$ cat src/rtl/input_port.sv
// Router input unit: per-VC flit buffering, VC/switch allocation requests,
// a registered output stage and upstream credit return.
`ifndef FLIT_DATA_WIDTH
`define FLIT_DATA_WIDTH 32
`endif

module fifo #(
  parameter int WIDTH = 34,
  parameter int DEPTH = 8
) (
  input  logic             clk,
  input  logic             reset,
  input  logic             push_i,
  input  logic             pop_i,
  input  logic [WIDTH-1:0] indata_i,
  output logic [WIDTH-1:0] outdata_o,
  output logic             full_o,
  output logic             empty_o
);
  localparam int AW = (DEPTH > 1) ? $clog2(DEPTH) : 1;
  localparam int CW = $clog2(DEPTH + 1);

  logic [WIDTH-1:0] mem_q [DEPTH];
  logic [AW-1:0]    rdPtr_q, wrPtr_q;
  logic [CW-1:0]    count_q;
  logic             doPush, doPop;

  // A push always wins: a pop requested in the same cycle is silently lost.
  assign doPush    = push_i && !full_o;
  assign doPop     = pop_i && !empty_o && !push_i;
  assign full_o    = (count_q == CW'(DEPTH));
  assign empty_o   = (count_q == '0);
  assign outdata_o = mem_q[rdPtr_q];

  always_ff @(posedge clk) begin
    if (doPush) mem_q[wrPtr_q] <= indata_i;
  end

  always_ff @(posedge clk) begin
    if (reset) begin
      rdPtr_q <= '0;
      wrPtr_q <= '0;
      count_q <= '0;
    end else if (doPush) begin
      wrPtr_q <= (wrPtr_q == AW'(DEPTH - 1)) ? '0 : wrPtr_q + 1'b1;
      count_q <= count_q + 1'b1;
    end else if (doPop) begin
      rdPtr_q <= (rdPtr_q == AW'(DEPTH - 1)) ? '0 : rdPtr_q + 1'b1;
      count_q <= count_q - 1'b1;
    end
  end
endmodule

module input_port #(
  parameter int NUM_VC     = 4,
  parameter int FIFO_DEPTH = 8,
  parameter int DATA_WIDTH = `FLIT_DATA_WIDTH,
  parameter int VCW        = $clog2(NUM_VC)
) (
  input  logic                  clk,
  input  logic                  reset,
  input  logic                  in_valid,
  input  logic [VCW-1:0]        in_vc,
  input  logic [1:0]            in_type,
  input  logic [DATA_WIDTH-1:0] in_data,
  output logic [NUM_VC-1:0]     va_req,
  input  logic [NUM_VC-1:0]     va_grant,
  output logic [NUM_VC-1:0]     sa_req,
  input  logic [NUM_VC-1:0]     sa_grant,
  output logic                  out_valid,
  output logic [VCW-1:0]        out_vc,
  output logic [1:0]            out_type,
  output logic [DATA_WIDTH-1:0] out_data,
  output logic                  credit_valid,
  output logic [VCW-1:0]        credit_vc,
  output logic [NUM_VC-1:0]     vc_empty,
  output logic                  overflow_err,
  output logic                  proto_err
);
  localparam int FW = DATA_WIDTH + 2;

  typedef enum logic [1:0] {IDLE, WAIT_VA, ACTIVE} vcState_t;

  vcState_t              state_q [NUM_VC];
  logic [FW-1:0]         front [NUM_VC];
  logic [1:0]            frontType [NUM_VC];
  logic [NUM_VC-1:0]     full, empty, colMask, vaReq, saReq, discCand, popVec;
  logic                  grantValid, discValid, overflow;
  logic [VCW-1:0]        grantVc, discVc;

  logic                  outValid_q, creditValid_q, overflowErr_q, protoErr_q;
  logic [VCW-1:0]        outVc_q, creditVc_q;
  logic [1:0]            outType_q;
  logic [DATA_WIDTH-1:0] outData_q;

  for (genvar g = 0; g < NUM_VC; g++) begin : gVc
    fifo #(.WIDTH(FW), .DEPTH(FIFO_DEPTH)) uFifo (
      .clk       (clk),
      .reset     (reset),
      .push_i    (colMask[g]),
      .pop_i     (popVec[g]),
      .indata_i  ({in_type, in_data}),
      .outdata_o (front[g]),
      .full_o    (full[g]),
      .empty_o   (empty[g])
    );
    assign frontType[g] = front[g][FW-1 -: 2];
  end

  // A VC receiving a push this cycle must not pop, or the fifo would drop the pop.
  always_comb begin
    colMask  = '0;
    vaReq    = '0;
    saReq    = '0;
    discCand = '0;
    for (int v = 0; v < NUM_VC; v++) begin
      colMask[v]  = in_valid && (in_vc == VCW'(v));
      vaReq[v]    = (state_q[v] == WAIT_VA);
      saReq[v]    = (state_q[v] == ACTIVE) && !empty[v] && !colMask[v];
      discCand[v] = (state_q[v] == IDLE) && !empty[v] && !colMask[v] &&
                    (frontType[v][1] != frontType[v][0]);
    end
  end

  always_comb begin
    grantValid = 1'b0;
    grantVc    = '0;
    discValid  = 1'b0;
    discVc     = '0;
    popVec     = '0;
    for (int v = NUM_VC - 1; v >= 0; v--) begin
      if (sa_grant[v] && saReq[v]) begin
        grantValid = 1'b1;
        grantVc    = VCW'(v);
      end
      if (discCand[v]) begin
        discValid = 1'b1;
        discVc    = VCW'(v);
      end
    end
    if (grantValid) discValid = 1'b0;
    for (int v = 0; v < NUM_VC; v++) begin
      popVec[v] = (grantValid && grantVc == VCW'(v)) || (discValid && discVc == VCW'(v));
    end
  end

  assign overflow = |(colMask & full);

  // Per-VC FSMs plus the registered output, credit and error stages.
  always_ff @(posedge clk) begin
    if (reset) begin
      for (int v = 0; v < NUM_VC; v++) state_q[v] <= IDLE;
      outValid_q    <= 1'b0;
      outVc_q       <= '0;
      outType_q     <= '0;
      outData_q     <= '0;
      creditValid_q <= 1'b0;
      creditVc_q    <= '0;
      overflowErr_q <= 1'b0;
      protoErr_q    <= 1'b0;
    end else begin
      for (int v = 0; v < NUM_VC; v++) begin
        case (state_q[v])
          IDLE:    if (!empty[v] && frontType[v][1] == frontType[v][0]) state_q[v] <= WAIT_VA;
          WAIT_VA: if (va_grant[v]) state_q[v] <= ACTIVE;
          ACTIVE:  if (grantValid && grantVc == VCW'(v) && frontType[v][1]) state_q[v] <= IDLE;
          default: state_q[v] <= IDLE;
        endcase
      end
      outValid_q    <= grantValid;
      creditValid_q <= grantValid || discValid;
      if (grantValid) begin
        outVc_q    <= grantVc;
        outType_q  <= frontType[grantVc];
        outData_q  <= front[grantVc][DATA_WIDTH-1:0];
        creditVc_q <= grantVc;
      end else if (discValid) begin
        creditVc_q <= discVc;
      end
      if (overflow)  overflowErr_q <= 1'b1;
      if (discValid) protoErr_q    <= 1'b1;
    end
  end

  assign va_req       = vaReq;
  assign sa_req       = saReq;
  assign vc_empty     = empty;
  assign out_valid    = outValid_q;
  assign out_vc       = outVc_q;
  assign out_type     = outType_q;
  assign out_data     = outData_q;
  assign credit_valid = creditValid_q;
  assign credit_vc    = creditVc_q;
  assign overflow_err = overflowErr_q;
  assign proto_err    = protoErr_q;
endmodule

$ cat config.mk
export PLATFORM = asap7
export DESIGN_NAME = input_port
export DESIGN_NICKNAME = d
export VERILOG_FILES = /design/src/rtl/input_port.sv
export SDC_FILE = /design/constraint.sdc
export NUM_CORES = 1
export LEC_CHECK = 0
export ABC_AREA = 1
export BUFFER_PORTS_ARGS = -buffer_cell BUFx2_ASAP7_75t_R
export CAP_MARGIN = 20
export CELL_PAD_IN_SITES_DETAIL_PLACEMENT = 2
export CELL_PAD_IN_SITES_GLOBAL_PLACEMENT = 2
export CORE_MARGIN = 0.75
export CORE_UTILIZATION = 46
export CORNER = BC
export DETAILED_ROUTE_END_ITERATION = 10
export PLACE_DENSITY_LB_ADDON = 0.1
export SYNTH_ARGS = -nofsm -noshare
export SYNTH_HDL_FRONTEND = slang
export SYNTH_SLANG_ARGS = --single-unit
$ cat constraint.sdc
# times in ps, capacitances in fF
create_clock -name clk -period 560 [get_ports clk]
set_input_delay 28 -clock clk [delete_from_list [all_inputs] [get_ports clk]]
set_output_delay 28 -clock clk [all_outputs]
set_load 1 [all_outputs]
# Yosys cells after proc, flatten, opt, wreduce, memory -nomap -nowiden
# Memories as Yosys holds them, arrays and structs flattened. A register that Yosys moved wholly into a read port is not among the register bits.
# Cells that the tools add are included.
# word_totals
wordCells	334
ramBits	1096
ff_bits	82
memories	5
# mem_list
name	depth	width	read_ports	rd_ports_with_merged_regs	wr	line	rtl
gVc[0].uFifo.mem_q	8	34	1	1	1	23	logic [WIDTH-1:0] mem_q [DEPTH];
gVc[1].uFifo.mem_q	8	34	1	1	1	23	
gVc[2].uFifo.mem_q	8	34	1	1	1	23	
gVc[3].uFifo.mem_q	8	34	1	1	1	23	
state_q	4	2	4	0	4	84	vcState_t state_q [NUM_VC];
# op_classes
n_reduce_logical	98
addsub	16
n_eq_ne	37
bitwise_logic	22
muxes	135
n_lt_le_gt_ge	1
# op_table
cell	n
1-bit 2-to-1 mux	79
34-bit binary-select mux with 2-bit select	1
32-bit 2-to-1 mux	2
1-bit logical AND	56
2-bit 2-to-1 mux	28
3-bit 2-to-1 mux	16
4-bit 2-to-1 mux	8
3-bit by 1-bit adder with 3-bit output (second input constant)	8
3-bit == test (second input constant)	8
2-bit == test (second input constant)	10
4-bit by 1-bit adder with 4-bit output (second input constant)	4
4-bit == test (second input constant)	4
4-bit logical NOT	4
1-bit OR	16
4-bit by 1-bit subtractor with 4-bit output (second input constant)	4
2-bit by 1-bit == test with 1-bit output (second input constant)	7
2-bit logical NOT	7
1-bit logical NOT	12
3-bit OR reduction	4
2-bit nonzero test	5
2-bit AND reduction	4
1-bit logical OR	5
4-bit AND	1
2-bit binary-select mux with 2-bit select	1
other kinds (6)	15

# Logic depth before layout (Yosys ltp)
# Gate-level depths: netlist of run 1.
# logic_depth
word_depth	18
depth_mapped	13

# By module
# A second synthesis of run 1 with hierarchy kept.
# unflattened
cells_unflattened	6145
area_unflattened_um2	809.948
# by_module_without_submodules
mod	seq_area_each_um2	instances	area_each_um2	cells_per_inst
fifo (gVc[0].uFifo ...)	83.106	2	185.910	1389
fifo (gVc[3].uFifo)	83.106	1	184.568	1390
fifo (gVc[1].uFifo)	83.106	1	182.367	1390
input_port	14.580	1	71.194	587

# Worst setup path after synthesis of run 1
# No wires, ideal clock.
# synth_path
path_type	register to register
start	register with a tool-made name
end	register with a tool-made name
t_arrival_ps	238.2
stages_incl_launch_ff	12
setup_slack_ps	306.5
path_buffers	0
required_ps	544.6
synth_period_minus_slack_ps	253.5
path_cell_list	DFFHQNx1 > INVx2 > NOR2x1 > OAI21x1 > AOI21x1 > NOR2x1 > XNOR2x1 > OAI21x1 > NOR2x2 > AOI21x1 > XNOR2x2 > NOR2x1

==> results.ini, run 1 <==
[critical_path]
arrival_ps=464
required_ps=628
cpMostUsedCell=AOI21x1
worstPathMaxFanout=94
startpoint_type=register
cp_cell_sequence=INVx3, BUFx6f, AO21x1, AO21x1, AO32x1, AOI21x1, AOI21x1, AOI21x1
cp-end-kind=register
critPathMaxStageDelay_ps=80
path_class=register to register
slowest_stage=DFFHQNx3

[floorplanning]
core_area_um2=1740
dieWidth_um=43.3
die_area_um2=1870
ios=101
die_height_um=43.3
rows=154
start_util_pct=46.3

[global_route]
grt_max_degree=129
grt.overflow.total=0
grt_pass1_wl_um=31300
grt_util_all_layers_pct=13.5
grt_pass1_vias=51351

[sta]
worst_slew_pin_slew_ps=353
post-route-period-util_pct=70.6
period_needed_ps=396
finalSetupTns_ps=0
slew_violations=72
fmax_mhz=2530
holdWs_ps=6.35
rsz0062_at_grt=no
finalWorstSetupSlack_ps=164
slew_headroom_pct=-10.4
setup_viol_count_final=0
hold_violations=0
finClkSkew_ps=8.24

[logic_synthesis]
syn_inst=6232
synth_fp_nets=6279
synth-adder-area-share_pct=0.0490
yosysTopAreaCell=DFFHQNx1
synthSimpleGateAreaFrac_pct=19.2
yosysUniqueCellTypes=40
synth_xor_area_share_pct=0.621
synth-compound-area-share_pct=30.8
synth_top_area_share_pct=43.2
syn_area_um2=804
ys_warn_count=1
synthTopCellsByArea=DFFHQNx1 43%, OA21x2 14%, AO21x1 13%
synth-seq-area-share_pct=43.2
synth_comb_area_leader=compound AO/OA/AOI/OAI gates
syn_area_per_cell_um2=0.129
ys_seq_elements=1190

[detailed_routing]
dr.pass1.iters=5
vias_per_cell=8.57
drtIter0Drc=876
ant_nets=0
post_drt_wl_per_cell_um=3.34
via_count=54924
wirelength_um=21400
drc=0

[cts]
postCtsSetupRepairBufs=0
clk_latency_ps=83
clkSinkCount=1190
clockBufferDepth=3
clk_pin_slew_ps=15
cts_buffers=67
cts_root_buf=BUFx8
cts_max_level=3
cts_tree=done

[power]
leakage_nw=574
power_density_nw_per_um2=12200
p_total_w=0.0101
ir_worst_vdd_mv=3.82

[status]
violations=max-slew violations
status=finished with violations

[finish]
layout-drive-gt1-share_pct=31.1
final_nets=6020
nFillCells=10695
antenna_cells=0
area.growth.synth_to_final_pct=2.36

[placed_design]
numPortBuffers=100
detailed_place_hpwl_um=12500
dp_worst_setup_slack_ps=186
gp_congestion=0.552

[flow_run]
maxCapViolations=0

[worst_hold_path]
hp-class=input pin to register

## sequential cells by signal, summed over array words and instances, names as in the netlist, named ones only
signal             count
gVc.uFifo.wrPtr_q     12
state_q                8
gVc.uFifo.mem_q     1088
out_vc                 2
credit_vc              2
credit_valid           1
overflow_err           1
out_type               2
out_valid              1
out_data              32
proto_err              1
gVc.uFifo.rdPtr_q     12
gVc.uFifo.count_q     16
## repair_timing
action                     CTS  global route
gates resized for setup      0             0
hold endpoints to repair   604             1
hold buffers                73             1
setup endpoints to repair    0             0
## Yosys cell counts, drive strengths merged
master	number
XNOR2	5
AOI211	2
AOI22	2
OAI21	75
NOR3	5
OR3	1
OR5	7
OR4	5
BUF	590
AND3	81
AO21	1217
INV	128
AO32	31
AND4	2
XOR2	26
NOR2	152
OA22	1
NAND3	15
NAND2	1148
DFFHQN	1190
AO22	3
MAJ	3
AO221	1
OA21	1075
AND2	312
OR2	3
AOI21	148
OA211	4
## critical path, delay by kind of cell, from the launching register on
kind	cells	cell delay (ps)
buffers and inverters	2	94
flip-flops	1	80
AO/OA/AOI/OAI	6	120
## layout by cell type (no fill, tap or decap), types with 27 or more instances in the layout
cell type / count
AO21x1: 1215
BUFx2: 186
NAND2x2: 29
OAI21x1: 75
INVx1: 119
AOI21x1: 148
OA21x2: 1075
BUFx16f: 62
NOR2x1: 145
AND3x1: 79
BUFx3: 61
DFFHQNx1: 1182
NAND2x1: 1119
BUFx6f: 27
AND2x2: 311
AO32x1: 31
## logic make-up (layout without fill, tap and decap cells)
group	after synthesis	count (layout)
compound gates	2559	2559
xor+xnor	31	31
fa+ha+maj	3	3
buf+inv	718	506
flops	1190	1190
simple gates	1731	1731
## layer usage
metal	vias up	track usage, %	part of all wire, %	wire, um
M1	20279	-	-	-
M2	32454	33.1	43	9150
M3	1969	28.8	50	10700
M4	222	1.76	5.7	1220
M5	0	1.53	1.7	354
M6	0	0	0	0
M7	-	0	0	0
## final timing paths
kind / to / startpoint / slack, ps / depth (start not counted)
max: out_data[15] / register / 164 / 8
min: gVc[1].uFifo.mem_q[0][4] / in_data[4] / 6 / 3
max reg2reg: out_data[15] / register / 164 / 8
min reg2reg: proto_err / proto_err / 37 / 1
## final cells by class
type | instances | area [um^2] | share of cell area [%]
well taps | 386 | 11.3 | 1.37
multi-input cells | 4324 | 409 | 49.7
clock buffers | 109 | 27.2 | 3.30
inverters | 128 | 5.79 | 0.704
repair buffers | 262 | 22.0 | 2.67
flip-flops and latches | 1190 | 347 | 42.2
clock inverters | 7 | 0.612 | 0.0745
## power breakdown
part,switching [W],internal [W],leakage [nW]
sequential,0.000371,0.00402,158
clock,0.00118,0.00134,27.0
combinational,0.00149,0.00166,389
## stage by stage
stage,util [%],cell area [um^2],instances
finish,47.4,823,6406
global route,47.4,823,6406
CTS,47.4,822,6405
detailed placement,45.5,789,6216
global placement,45.5,789,6216
floorplan,-,804,6232
(Power assumes the default switching activity.)
==> run 2: changes to the inputs <==
--- a/config.mk
+++ b/config.mk
@@ -11,7 +11,7 @@
 export CELL_PAD_IN_SITES_DETAIL_PLACEMENT = 2
 export CELL_PAD_IN_SITES_GLOBAL_PLACEMENT = 2
 export CORE_MARGIN = 0.75
-export CORE_UTILIZATION = 46
+export CORE_UTILIZATION = 43
 export CORNER = BC
 export DETAILED_ROUTE_END_ITERATION = 10
 export PLACE_DENSITY_LB_ADDON = 0.1
==> constraint.sdc (replaced) <==
# times in ps, capacitances in fF
create_clock -name clk -period 409 [get_ports clk]
set_input_delay 20.45 -clock clk [delete_from_list [all_inputs] [get_ports clk]]
set_output_delay 20.45 -clock clk [all_outputs]
set_load 1 [all_outputs]
==> results.ini, run 2 (synthesis results as in run 1) <==
[status]
status=finished clean

[critical_path]
path_class=register to register
startpoint_type=register
required_ps=466  ; -162 ps
r2r_end=gVc[3].uFifo.rdPtr_q[1]
cp-end-kind=register
reg2regPathDepth=12  ; +4
arrival_ps=421  ; -43 ps
rrSetupSlack_ps=45  ; -119 ps
worstPathMaxFanout=23  ; -76%

[sta]
slew_violations=0  ; -100%
rsz0062_at_grt=no
fmax_mhz=2750  ; +8.8%
setup_viol_count_final=0  ; unchanged
hold_violations=0  ; unchanged
worst_slew_pin_slew_ps=238  ; -115 ps
period_needed_ps=364  ; -32.1 ps
post-route-period-util_pct=88.9  ; +18 points
finClkSkew_ps=9.70  ; +1.46 ps
finalWorstSetupSlack_ps=45.5  ; -119 ps
slew_headroom_pct=25.7  ; +36 points
finalSetupTns_ps=0  ; unchanged

[detailed_routing]
vias_per_cell=8.42  ; -1.8%
wl_m4_um=1030  ; -16%
drtIter0Drc=770  ; -12%
drc=0  ; unchanged
ant_nets=0  ; unchanged
wl_m2_um=9430  ; +3.0%
via_count=55085  ; +0.29%
post_drt_wl_per_cell_um=3.29  ; -1.4%
dr_wl_m3_um=10800  ; +0.94%
dr.pass1.iters=4  ; -1
wirelength_um=21600  ; +0.71%

[finish]
area.growth.synth_to_final_pct=4.93
nFillCells=11250  ; +5.2%
antenna_cells=0  ; unchanged
final_common_cell=AO21x1
largest_reg_flops=1088  ; unchanged
final_cell_mix=1215 x AO21x1, 1182 x DFFHQNx1, 1119 x NAND2x1
fin_cells=6545  ; +2.2%
max_flop_register=gVc.uFifo.mem_q
layout-drive-gt1-share_pct=32.5  ; +1.4 points
postLayoutCoreUtil_pct=45.5  ; -1.9 points
final_nets=6145  ; +2.1%
final_area_um2=843  ; +2.5%

[placed_design]
gp_congestion=0.555  ; +0.65%
numPortBuffers=100  ; unchanged
dp_worst_setup_slack_ps=61.9  ; -124 ps
detailed_place_hpwl_um=13400  ; +7.0%
dpl_cell_area_um2=797  ; +1.0%
dp_cells=6303  ; +1.4%

[cts]
cts_max_level=3  ; unchanged
clockBufferDepth=3  ; unchanged
cts_tree=done
cts_root_buf=BUFx16f
clk_pin_slew_ps=13  ; about the same
cts_buffers=68  ; +1.5%
clkSinkCount=1190  ; unchanged
postCtsSetupRepairBufs=0  ; unchanged
clk_latency_ps=78  ; -5 ps

[global_route]
grt_pass1_vias=51905  ; +1.1%
use_m2_pct=31.1  ; -2.0 points
grt-busiest-layer=M2
grt_pass1_wl_um=31500  ; +0.78%
grt_util_all_layers_pct=12.6  ; -0.87 points
use_m3_pct=26.9  ; -1.9 points
grt.overflow.total=0  ; unchanged
use_m4_pct=1.50  ; -0.26 points
grt_max_degree=122  ; -5.4%

[power]
switchingPower_w=0.00425  ; +40%
clkPwrFrac_pct=28.9  ; +3.9 points
combPwrFrac_pct=29.9  ; -1.4 points
power.internal_w=0.0104  ; +48%
sw_frac_of_total_pct=29.1  ; -1.1 points
power_frac_seq_pct=41.2  ; -2.4 points
ir_worst_vdd_mv=10.3  ; +170%
power_density_nw_per_um2=17300  ; +42%
leakage_nw=599  ; +4.4%

[flow_run]
maxCapViolations=0  ; unchanged

[floorplanning]
start_util_pct=43.3  ; -3.0 points
rows=159  ; +3.2%
dieWidth_um=44.7  ; +3.3%
die_height_um=44.7  ; +3.3%
die_area_um2=2000  ; +6.7%
ios=101  ; unchanged
core_area_um2=1850  ; +6.9%

[worst_hold_path]
hp-class=input pin to register
min_from=in_data[13]
holdPathEnd=gVc[1].uFifo.mem_q[3][13]
holdPathStages=3  ; unchanged

run 2: layer usage:
layer	vias up	part of all wire [%]
M6	0	0
M1	20530	-
M7	-	0
M5	0	1.5
M3	1746	50
M2	32588	44
M4	221	4.8
run 2: power groups by stage:
stage	Clock, W	Combinational, W	Sequential [W]
after floorplan	0	0.00388	0.00607
after global placement	0	0.00428	0.00617
after detailed placement	0	0.00431	0.00618
after CTS	0.00425	0.00437	0.00603
after global routing	0.00437	0.00456	0.00606
final	0.00422	0.00438	0.00602
run 2: how the worst max path moves through the flow:
stage                  start                       to  slack [ps]  depth (start not counted)
global placement    register                 register          66                         12
global route        register  gVc[3].uFifo.rdPtr_q[1]          35                         12
detailed placement  register                 register          62                         12
floorplan           register                 register         155                         11
CTS                 register  gVc[3].uFifo.rdPtr_q[1]          52                         12
finish              register  gVc[3].uFifo.rdPtr_q[1]          45                         12
run 2: repair_timing:
item,CTS,global route
gates resized for setup,0,0
endpoints found under the setup margin,0,0
endpoints found under the hold margin,924,0
hold buffers,123,0
run 2: cell type report:
cell class	count	area (um^2)	area share [%]
Multi-Input combinational cell	4324	409	48.5
Sequential cell	1190	347	41.2
Clock buffer	105	35.3	4.19
Timing Repair Buffer	386	33.3	3.94
Tap cell	398	11.6	1.38
Inverter	128	5.79	0.687
Clock inverter	14	1.43	0.169
run 2: metrics by stage:
stage          hold WS, ps  total power (W)
2_1_floorplan         24.0          0.00995
3_3_place_gp          36.5           0.0105
3_5_place_dp          36.9           0.0105
4_1_cts             0.0472           0.0147
5_1_grt               8.48           0.0150
6_report              13.8           0.0146
run 2: worst max-delay path, stage by stage (launching register included):
cell,delay [ps]
DFFHQNx2,70
INVx2,60
OAI21x1,19
AOI21x1,13
NOR2x1,19
INVx1,19
NAND2x1,12
AOI21x1,20
INVx1,16
NAND2x1,22
OAI21x1,27
OR2x2,26
AOI21x1,10
